===== src/rtl/butterfly_pkg.sv =====
// Shared types and constants for the butterfly result display block.
// Holds the display FSM state enum, result word indices and the blank 7-seg pattern.
package butterfly_pkg;

    typedef enum logic {
        IDLE = 1'b0,
        SHOW = 1'b1
    } disp_state_t;

    localparam int WORD_Y_RE = 0;
    localparam int WORD_Y_IM = 1;
    localparam int WORD_Z_RE = 2;
    localparam int WORD_Z_IM = 3;
    localparam int NUM_WORDS = 4;

    localparam logic [6:0] SEG_BLANK = 7'h7F;

endpackage


===== src/rtl/butterfly_result_display_hex_to_seg7.sv =====
// Combinational 4-bit nibble to active-low 7-segment decoder.
// Segment order is {g,f,e,d,c,b,a}; a low bit lights the segment.
module hex_to_seg7 (
    input  logic [3:0] nibble,
    output logic [6:0] seg
);

    always_comb begin
        unique case (nibble)
            4'h0: seg = 7'h40;
            4'h1: seg = 7'h79;
            4'h2: seg = 7'h24;
            4'h3: seg = 7'h30;
            4'h4: seg = 7'h19;
            4'h5: seg = 7'h12;
            4'h6: seg = 7'h02;
            4'h7: seg = 7'h78;
            4'h8: seg = 7'h00;
            4'h9: seg = 7'h10;
            4'hA: seg = 7'h08;
            4'hB: seg = 7'h03;
            4'hC: seg = 7'h46;
            4'hD: seg = 7'h21;
            4'hE: seg = 7'h06;
            4'hF: seg = 7'h0E;
        endcase
    end

endmodule


===== src/rtl/butterfly_result_display.sv =====
// Captures one butterfly result and shows its four words on the LEDs, stepped by a debounced switch.
// Optional 7-seg outputs hex0/hex1 are built when BUTTERFLY_HEX_DISPLAY_EN is defined.
module butterfly_result_display
    import butterfly_pkg::*;
#(
    parameter int DATA_W          = 8,
    parameter int DEBOUNCE_CYCLES = 50000
) (
    input  logic              Clock,
    input  logic              nReset,
    input  logic              res_valid,
    output logic              res_ready,
    input  logic [DATA_W-1:0] y_re,
    input  logic [DATA_W-1:0] y_im,
    input  logic [DATA_W-1:0] z_re,
    input  logic [DATA_W-1:0] z_im,
    input  logic              control,
    output logic [DATA_W-1:0] led,
    output logic [3:0]        sel_led
`ifdef BUTTERFLY_HEX_DISPLAY_EN
    ,
    output logic [6:0]        hex0,
    output logic [6:0]        hex1
`endif
);

    localparam int              CNT_W    = (DEBOUNCE_CYCLES > 1) ? $clog2(DEBOUNCE_CYCLES) : 1;
    localparam logic [CNT_W-1:0] CNT_LAST = CNT_W'(DEBOUNCE_CYCLES - 1);

    logic             sync1, sync2;
    logic             deb_level;
    logic [CNT_W-1:0] deb_cnt;
    logic             adv;

    disp_state_t       state, next_state;
    logic [1:0]        idx, next_idx;
    logic              capture;
    logic [DATA_W-1:0] words [NUM_WORDS];
    logic [DATA_W-1:0] next_led;
    logic [3:0]        next_sel;

    // Two-flop synchroniser for the asynchronous switch.
    // NOTE: sequential state uses non-blocking assignments so every flop samples pre-edge values.
    always_ff @(posedge Clock or negedge nReset) begin
        if (!nReset) begin
            sync1 <= 1'b0;
            sync2 <= 1'b0;
        end else begin
            sync1 <= control;
            sync2 <= sync1;
        end
    end

    // Level is accepted after DEBOUNCE_CYCLES consecutive differing samples; adv marks a rise only.
    always_ff @(posedge Clock or negedge nReset) begin
        if (!nReset) begin
            deb_cnt   <= '0;
            deb_level <= 1'b0;
            adv       <= 1'b0;
        end else begin
            adv <= 1'b0;
            if (sync2 == deb_level) begin
                deb_cnt <= '0;
            end else if (deb_cnt == CNT_LAST) begin
                deb_level <= sync2;
                deb_cnt   <= '0;
                adv       <= sync2;
            end else begin
                deb_cnt <= deb_cnt + 1'b1;
            end
        end
    end

    assign res_ready = (state == IDLE);

    // NOTE: every always_comb output gets a default first so no path can infer a latch.
    always_comb begin
        next_state = state;
        next_idx   = idx;
        capture    = 1'b0;
        next_led   = '0;
        next_sel   = '0;
        unique case (state)
            IDLE: begin
                if (res_valid) begin
                    capture    = 1'b1;
                    next_state = SHOW;
                    next_idx   = 2'(WORD_Y_RE);
                end
            end
            SHOW: begin
                if (adv) begin
                    if (idx == 2'(WORD_Z_IM)) begin
                        next_state = IDLE;
                        next_idx   = '0;
                    end else begin
                        next_idx = idx + 2'd1;
                    end
                end
            end
        endcase
        if (next_state == SHOW) begin
            next_led = capture ? y_re : words[next_idx];
            next_sel = 4'b0001 << next_idx;
        end
    end

    always_ff @(posedge Clock or negedge nReset) begin
        if (!nReset) begin
            state   <= IDLE;
            idx     <= '0;
            led     <= '0;
            sel_led <= '0;
        end else begin
            state   <= next_state;
            idx     <= next_idx;
            led     <= next_led;
            sel_led <= next_sel;
        end
    end

    // NOTE: the word store is reset too, so a reset mid-display leaves no stale result behind.
    always_ff @(posedge Clock or negedge nReset) begin
        if (!nReset) begin
            for (int i = 0; i < NUM_WORDS; i++) words[i] <= '0;
        end else if (capture) begin
            words[WORD_Y_RE] <= y_re;
            words[WORD_Y_IM] <= y_im;
            words[WORD_Z_RE] <= z_re;
            words[WORD_Z_IM] <= z_im;
        end
    end

`ifdef BUTTERFLY_HEX_DISPLAY_EN
    logic [6:0] seg_lo, seg_hi;

    hex_to_seg7 u_seg_lo (
        .nibble (next_led[3:0]),
        .seg    (seg_lo)
    );

    hex_to_seg7 u_seg_hi (
        .nibble (next_led[7:4]),
        .seg    (seg_hi)
    );

    // Decoded from next_led so the digits change on the same edge as led.
    always_ff @(posedge Clock or negedge nReset) begin
        if (!nReset) begin
            hex0 <= SEG_BLANK;
            hex1 <= SEG_BLANK;
        end else if (next_state == SHOW) begin
            hex0 <= seg_lo;
            hex1 <= seg_hi;
        end else begin
            hex0 <= SEG_BLANK;
            hex1 <= SEG_BLANK;
        end
    end
`endif

endmodule

===== config.mk =====
export PLATFORM = asap7
export DESIGN_NAME = butterfly_result_display
export DESIGN_NICKNAME = d
export VERILOG_FILES = /design/src/rtl/butterfly_pkg.sv /design/src/rtl/butterfly_result_display_hex_to_seg7.sv /design/src/rtl/butterfly_result_display.sv
export SDC_FILE = /design/constraint.sdc
export NUM_CORES = 1
export LEC_CHECK = 0
export BUFFER_PORTS_ARGS = -buffer_cell BUFx2_ASAP7_75t_R
export CELL_PAD_IN_SITES_DETAIL_PLACEMENT = 1
export CELL_PAD_IN_SITES_GLOBAL_PLACEMENT = 1
export CORE_MARGIN = 2
export CORE_UTILIZATION = 30
export CORNER = WC
export CTS_CLUSTER_DIAMETER = 50
export CTS_CLUSTER_SIZE = 40
export DETAILED_ROUTE_END_ITERATION = 6
export PLACE_DENSITY_LB_ADDON = 0.1
export SYNTH_ARGS = -nofsm -noshare
export SYNTH_HDL_FRONTEND = slang
export SYNTH_HIERARCHICAL = 1
export SYNTH_MINIMUM_KEEP_SIZE = 0
export SYNTH_SLANG_ARGS = --single-unit

===== constraint.sdc =====
# times in ps, capacitances in fF
create_clock -name Clock -period 1230 [get_ports Clock]
set_clock_uncertainty 20 [all_clocks]
set_input_delay 61.5 -clock Clock [delete_from_list [all_inputs] [get_ports Clock]]
set_output_delay 61.5 -clock Clock [all_outputs]
set_load 0.5 [all_outputs]

==> results.py, run 1 <==
metrics = {
    "power_and_ir_drop": {
        "leakage_nw": 558,
        "power.density_nw_per_um2": 1630,
        "ir_drop_uv": 417,
    },
    "yosys": {
        "syn_inst": 324,
        "yosys_warnings": 32,
        "ys_ff_latch": 67,
        "synth_area_um2": 49.1,
        "postSynthAreaPerCell_um2": 0.152,
        "ys_dominant_reg_cell": "DFFASRHQNx1",
        "yosysUniqueCellTypes": 29,
        "async_reset_ff_share_pct": 100,
        "ys_seq_area_share_pct": 51.7,
    },
    "clock_network": {
        "cts.sink_count": 67,
        "cts_resized": 0,
        "cts.path.max_buffers": 2,
        "htreeDepth": 3,
        "clkSlewWorstSetupHoldPaths_ps": 29,
        "postCtsSetupBuffers": 0,
        "clockRootBuffer": "BUFx4",
        "cts_tree": "done",
        "clk_latency_ps": 91,
        "cts_made_buffers": 9,
    },
    "layout": {
        "area_delta_synth_final_pct": 25.5,
        "layout.nets": 516,
        "fin_cells": 573,
        "drive_gt1_share_pct": 31.8,
        "num_antenna_cells": 0,
        "n_fill_cell": 973,
    },
    "worst_setup_path": {
        "cp.required_ps": 1293,
        "reg2reg_slack_ps": 701,
        "worst_ep_arrival_time_ps": 591,
        "worst_setup_path_end_kind": "register",
        "critPathMaxFanout": 25,
        "crit_type": "register to register",
        "crit_path_start_kind": "register",
    },
    "sta": {
        "max_freq_mhz": 1890,
        "rsz0062_at_grt": "no",
        "finalCritPeriodShare_pct": 43.0,
        "fin_crit_ps": 529,
        "fin_tns_setup_ps": 0,
        "hold_violations": 0,
        "slew_headroom_pct": 20.9,
        "slew_viol_final": 0,
        "worstMarginPinSlew_ps": 253,
        "setup_viol": 0,
        "layout_setup_ws_ps": 701,
        "holdWs_ps": 5.90,
    },
    "place": {
        "placed_cells": 513,
        "pre_cts_slack_ps": 705,
        "place.gp.congestion": 0.529,
        "hpwl_um": 811,
        "io_buffer_count": 48,
    },
    "grt": {
        "grt.total_usage_pct": 5.14,
        "grt_max_degree": 36,
        "grt_overflow": 0,
        "grt_pass1_wl_um": 1840,
        "first_global_vias": 3351,
    },
    "die": {
        "start_util_pct": 31.1,
        "die_area_um2": 282,
        "coreArea_um2": 158,
        "die_w_um": 16.8,
        "io_pins": 49,
        "num_rows": 46,
        "dieHeight_um": 16.8,
    },
    "drt": {
        "dr.first_iter.drc_count": 74,
        "route.vias.total": 3552,
        "vias_per_cell": 6.20,
        "ant_nets": 0,
        "routed_wl_um": 1170,
        "drc": 0,
        "wl_per_cell_um": 2.05,
        "dr.pass1.iters": 3,
    },
    "hold_path": {
        "hold_path.class": "input pin to register",
    },
    "run": {
        "maxCapViolations": 0,
    },
    "run_status": {
        "status": "finished, final reports clean",
    },
}
[through the flow]
step                      power, mW  cell area, um^2  util, %
after floorplan              0.0622             52.0        -
after global placement       0.0686             56.8     35.9
after CTS                     0.102             60.9     38.5
after detailed placement     0.0687             56.8     35.9
after global routing          0.105             61.7     39.0
final                         0.101             61.7     39.0
[critical path: stages (launching register included)]
cell and delay, ps:
DFFASRHQNx1 94, BUFx2 82, OR3x1 128, NAND2x2 91, AOI221x1 51, OA31x2 51
[path summary, 6_finish.rpt]
path,cells past startpoint,startpoint,endpoint
max in group asynchronous,4,nReset,words[8]
max reg2reg,5,state,led[1]
min reg2reg,1,sync1,sync2
min in group asynchronous,3,nReset,words[6]
max,5,state,led[1]
min,3,z_im[1],words[1]
[what timing repair did]
action                                 in CTS  in global routing
hold buffers                               37                 11
setup endpoints to repair                   0                  0
endpoints found under the hold margin      68                 11
[cells in the mapped netlist (4+ instances only)]
cell type | number | area share, %
NAND2x1 | 15 | 2.7
OR3x1 | 17 | 3.0
BUFx2 | 16 | 2.4
INVx1 | 42 | 3.7
AND3x1 | 35 | 6.2
DFFASRHQNx1 | 67 | 52
AND4x1 | 15 | 3.1
OAI21x1 | 4 | 0.95
NOR2x1 | 14 | 2.5
OA31x2 | 8 | 3.6
OA21x2 | 13 | 2.7
XOR2x2 | 4 | 1.3
AND2x2 | 7 | 1.2
AO21x1 | 38 | 6.8
AOI221x1 | 8 | 3.3
[placed cells by master (no fill, tap or decap), drive strengths merged]
cell / Yosys / routed
XNOR2: 1 / 1
TIEHI: 1 / 67
OR4: 4 / 4
BUF: 20 / 111
XOR2: 4 / 4
AND5: 1 / 1
OR3: 18 / 18
DFFASRHQN: 67 / 67
AND2: 7 / 7
NOR3: 2 / 2
AOI221: 8 / 8
AO21: 38 / 38
INV: 42 / 42
AND3: 38 / 38
AND4: 15 / 15
NOR2: 14 / 14
NAND2: 16 / 16
OA31: 8 / 8
OA21: 13 / 13
OR2: 3 / 3
OAI21: 4 / 4
[flip-flops by register name, indices dropped and copies added, names as in the netlist, 2 cells and up]
signal   flops
deb_cnt     16
words       32
sel_led      4
idx          2
led          8
[final cells by class]
class	instances	area (um^2)	share of cell area [%]
Clock buffer	12	1.34	2.17
Inverter	42	1.84	2.98
Multi-Input combinational cell	194	20.3	32.9
Sequential cell	67	25.4	41.2
Tap cell	92	2.68	4.35
Tie cell	67	2.93	4.75
Timing Repair Buffer	99	7.23	11.7
[kinds of logic after synthesis]
| family | Yosys count | synth area share [%] |
|---|---|---|
| AO/OA/AOI/OAI | 71 | 17.3 |
| XOR/XNOR | 5 | 1.66 |
| buffers and inverters | 62 | 7.00 |
| AND/OR/NAND/NOR | 118 | 22.3 |
| other | 1 | 0.0890 |
| flip-flops | 67 | 51.7 |
[power breakdown]
part / switching (mW) / internal [mW]
Sequential: 0.00300 / 0.0435
Clock: 0.0160 / 0.0152
Combinational: 0.0103 / 0.0123
[routing by layer]
layer	track usage, %	routed length [um]
M2	12.3	541
M3	8.95	518
M4	1.68	65
M5	2.33	50
M6	0	0
M7	0	0
Note: power is estimated with default switching activity, not from simulation.
==> run 2, diff against run 1 <==
- clock period: 1230 -> 450 ps (I/O delays scaled with it)
==> results.py, run 2 (synthesis gave the netlist of run 1 again) <==
metrics = {
    "run_status": {
        "status": "finished, final reports clean",
    },
    "drt": {
        "dr.first_iter.drc_count": 87,
        "dr.pass1.iters": 2,
        "wl_per_cell_um": 1.93,
        "route.vias.total": 3888,
        "vias_per_cell": 5.98,
        "ant_nets": 0,
        "drc": 0,
        "routed_wl_um": 1260,
    },
    "clock_network": {
        "cts.sink_count": 67,
        "cts.path.max_buffers": 2,
        "htreeDepth": 3,
        "clk_latency_ps": 92,
        "clkSlewWorstSetupHoldPaths_ps": 31,
        "cts_tree": "done",
        "clockRootBuffer": "BUFx4",
        "cts_made_buffers": 9,
    },
    "place": {
        "dpl-instance-area_um2": 59.3,
        "pre_cts_slack_ps": 8.11,
        "io_buffer_count": 48,
        "placed_cells": 539,
        "hpwl_um": 849,
        "place.gp.congestion": 0.544,
    },
    "grt": {
        "grt_pass1_wl_um": 1970,
        "first_global_vias": 3747,
        "grt_max_degree": 44,
        "grt.total_usage_pct": 5.48,
        "grt_overflow": 0,
    },
    "layout": {
        "final_common_cell": "BUFx2",
        "fin_cells": 650,
        "largest_register_ffs": 32,
        "drive_gt1_share_pct": 41.4,
        "num_antenna_cells": 0,
        "final_area_um2": 68.1,
        "top_register": "words",
        "reg.largest.list": "words (32), deb_cnt (16), led (8)",
        "final_cell_mix": "BUFx2, DFFASRHQNx1, TIEHIx1",
        "area_delta_synth_final_pct": 38.5,
        "layout.nets": 590,
    },
    "die": {
        "io_pins": 49,
        "die_area_um2": 282,
        "start_util_pct": 31.1,
        "die_w_um": 16.8,
        "dieHeight_um": 16.8,
        "num_rows": 46,
        "coreArea_um2": 158,
    },
    "power_and_ir_drop": {
        "leakage_nw": 677,
        "total_power_mw": 0.298,
        "power.density_nw_per_um2": 4380,
        "ir_drop_uv": 1540,
    },
    "sta": {
        "finalCritPeriodShare_pct": 97.1,
        "slew_viol_final": 0,
        "layout_setup_ws_ps": 13.2,
        "rsz0062_at_grt": "no",
        "slew_headroom_pct": 61.3,
        "hold_violations": 0,
        "fin_crit_ps": 437,
        "max_freq_mhz": 2290,
        "worstMarginPinSlew_ps": 124,
        "setup_viol": 0,
    },
    "worst_setup_path": {
        "cp_cell_sequence": "OA21x2 > OR3x2 > BUFx2 > AND3x1 > AOI221x1 > OA31x2",
        "worst_path_max_delay_cell": "DFFASRHQNx1",
        "crit_type": "register to register",
        "crit_family": "compound AO/OA/AOI/OAI gates",
        "max_stage_delay_ps": 111,
        "crit_path_start_kind": "register",
        "critPathBufInv": 1,
        "worst_setup_path_end_kind": "register",
        "worst_ep_arrival_time_ps": 482,
        "cp.required_ps": 495,
        "critPathMaxFanout": 5,
    },
    "hold_path": {
        "hold_path.class": "input pin to register",
    },
    "run": {
        "maxCapViolations": 0,
    },
}
-- run 2: changes by cell type in the layout (fill, tap and decap cells not counted), sizes merged --
cell	change
BUF	+76
INV	+1
-- run 2: layout make-up --
class | instances | area [um^2]
clock buffer | 14 | 1.62
clock inverter | 1 | 0.0729
fill | 1059 | 90.2
inverter | 42 | 1.84
multi-input combinational | 194 | 20.3
sequential | 67 | 25.4
tap | 92 | 2.68
tie | 67 | 2.93
timing repair buffer | 173 | 13.3
-- run 2: repair_timing --
item                       in CTS  in global routing
setup buffers                   0                  0
hold buffers                   92                  4
hold endpoints to repair       84                  9
setup endpoints to repair       0                  8
-- run 2: final timing paths --
path	depth (start not counted)	slack (ps)	endpoint	startpoint
worst min-delay path	4	6	led[6]	y_re[6]
worst max-delay path	6	13	led[3]	adv
min in group asynchronous	6	20	words[20]	nReset
worst min register to register	1	51	sync2	sync1
worst max register to register	6	13	led[3]	adv
max in group asynchronous	7	302	words[17]	nReset
-- run 2: per-stage QoR --
step / hold slack, ps / utilization, % / TNS [ps]
2_1_floorplan: -25.7 / - / -20.6
3_3_place_gp: 9.56 / 37.4 / 0
3_5_place_dp: 9.83 / 37.4 / 0
4_1_cts: 0.254 / 42.8 / 0
5_1_grt: 0.779 / 43.0 / 0
6_report: 6.34 / 43.0 / 0
-- run 2: report_power, final --
group	total [mW]	switching (mW)	internal, mW
Combinational	0.0741	0.0317	0.0418
Clock	0.0982	0.0472	0.0510
Sequential	0.126	0.00676	0.119
Total	0.298	0.0857	0.212
-- run 2: worst register-to-register path: stages, from the launching register on --
cell	delay, ps
DFFASRHQNx1	111
OA21x2	54
OR3x2	72
BUFx2	48
AND3x1	30
AOI221x1	29
OA31x2	47
-- run 2: metal layers --
layer  track usage, %  vias up  wire [um]
M7                  0        -          0
M6                  0        0          0
M5               1.93        0         34
M4               1.83       35         84
M3               10.2      148        580
M2               12.9     2209        558
M1                  -     1496          -
==> run 3, diff against run 2 <==
--- a/config.mk
+++ b/config.mk
@@ -10,9 +10,10 @@
 export CELL_PAD_IN_SITES_GLOBAL_PLACEMENT = 1
 export CORE_MARGIN = 2
-export CORE_UTILIZATION = 30
+export CORE_UTILIZATION = 37
 export CORNER = WC
 export CTS_CLUSTER_DIAMETER = 50
 export CTS_CLUSTER_SIZE = 40
 export DETAILED_ROUTE_END_ITERATION = 6
+export GPL_ROUTABILITY_DRIVEN = 0
 export PLACE_DENSITY_LB_ADDON = 0.1
 export SYNTH_ARGS = -nofsm -noshare
--- a/constraint.sdc
+++ b/constraint.sdc
@@ -4,3 +4,3 @@
 set_input_delay 22.5 -clock Clock [delete_from_list [all_inputs] [get_ports Clock]]
 set_output_delay 22.5 -clock Clock [all_outputs]
-set_load 0.5 [all_outputs]
+set_load 10 [all_outputs]
==> results.py, run 3 (synthesis gave the netlist of run 1 again) <==
metrics = {
    "run_status": {
        "status": "finished, final reports clean",
    },
    "place": {
        "hpwl_um": 801,
        "placed_cells": 526,
        "pre_cts_slack_ps": 20.8,
        "io_buffer_count": 48,
        "dpl-instance-area_um2": 58.6,
    },
    "die": {
        "num_rows": 42,
        "die_area_um2": 241,
        "io_pins": 49,
        "dieHeight_um": 15.5,
        "start_util_pct": 37.9,
        "die_w_um": 15.5,
        "coreArea_um2": 130,
    },
    "power_and_ir_drop": {
        "total_power_mw": 0.320,
        "leakage_nw": 659,
        "power.density_nw_per_um2": 4760,
        "ir_drop_uv": 2210,
    },
    "layout": {
        "fin_cells": 634,
        "final_area_um2": 67.2,
        "top_register": "words",
        "fin_util_pct": 51.8,
        "final_cell_mix": "BUFx2, DFFASRHQNx1, TIEHIx1",
        "final_common_cell": "BUFx2",
        "largest_register_ffs": 32,
        "reg.largest.list": "words (32), deb_cnt (16), led (8)",
        "layout.nets": 581,
        "drive_gt1_share_pct": 40.5,
        "num_antenna_cells": 0,
        "area_delta_synth_final_pct": 36.8,
    },
    "sta": {
        "setup_viol": 0,
        "finalCritPeriodShare_pct": 96.6,
        "fin_crit_ps": 435,
        "max_freq_mhz": 2300,
        "layout_setup_ws_ps": 15.2,
        "holdWs_ps": 8.01,
        "slew_headroom_pct": 65.1,
        "rsz0062_at_grt": "no",
        "worstMarginPinSlew_ps": 112,
        "fin_tns_setup_ps": 0,
        "slew_viol_final": 0,
        "hold_violations": 0,
    },
    "worst_setup_path": {
        "reg2reg_slack_ps": 15,
        "cp.required_ps": 491,
        "crit_path_start_kind": "register",
        "worst_ep_arrival_time_ps": 476,
        "critPathMaxFanout": 10,
        "worst_setup_path_end_kind": "register",
        "crit_type": "register to register",
    },
    "clock_network": {
        "htreeDepth": 3,
        "cts_tree": "done",
        "cts.sink_count": 67,
        "clk_latency_ps": 91,
        "clkSlewWorstSetupHoldPaths_ps": 31,
        "clockRootBuffer": "BUFx4",
        "cts_made_buffers": 9,
        "cts.path.max_buffers": 2,
    },
    "drt": {
        "dr.first_iter.drc_count": 76,
        "vias_per_cell": 6.00,
        "drc": 0,
        "route.vias.total": 3806,
        "wl_per_cell_um": 1.80,
        "ant_nets": 0,
        "routed_wl_um": 1140,
        "dr.pass1.iters": 2,
    },
    "run": {
        "maxCapViolations": 0,
    },
    "grt": {
        "grt_max_degree": 44,
        "first_global_vias": 3805,
        "grt_pass1_wl_um": 1870,
        "grt_overflow": 0,
        "grt.total_usage_pct": 6.00,
    },
    "hold_path": {
        "hold_path.class": "input pin to register",
    },
}
[run 3: layout make-up]
type                            count  area, um^2
Inverter                           42        1.85
Sequential cell                    67        25.4
Timing Repair Buffer              164        12.5
Tap cell                           84        2.45
Clock buffer                       16        1.90
Multi-Input combinational cell    194        20.3
Fill cell                         956        62.6
Tie cell                           67        2.93
[run 3: worst paths after layout]
check	start	end	depth (start not counted)
setup / recovery	state	led[4]	6
hold / removal	y_re[0]	led[0]	4
setup reg to reg	state	led[4]	6
hold reg to reg	sync1	sync2	1
max in group asynchronous	nReset	words[26]	7
min in group asynchronous	nReset	deb_cnt[7]	6
[run 3: where the power goes]
group	internal [mW]	switching (mW)	leakage (nW)
logic	0.0409	0.0475	477
registers	0.119	0.00702	149
clock network	0.0592	0.0461	32.8
total	0.219	0.101	659
[run 3: layer usage]
metal	GRT usage (%)	routed length, um	vias to the layer above
M2	12.6	443	2116
M6	0	0	0
M7	0	0	-
M1	-	-	1479
M4	2.11	77	46
M5	2.26	49	0
M3	12.2	570	165
[run 3: critical path, cell delays in order (launching register included)]
cell and delay [ps]:
DFFASRHQNx1 116, INVx2 30, NAND2x1 17, AO21x1 66
BUFx2 66, AOI221x1 39, OA31x2 50
[run 3: repair_timing]
action,in CTS,in global routing
hold buffers,90,2
hold endpoints to repair,85,4
setup endpoints to repair,0,0
setup buffers,0,0
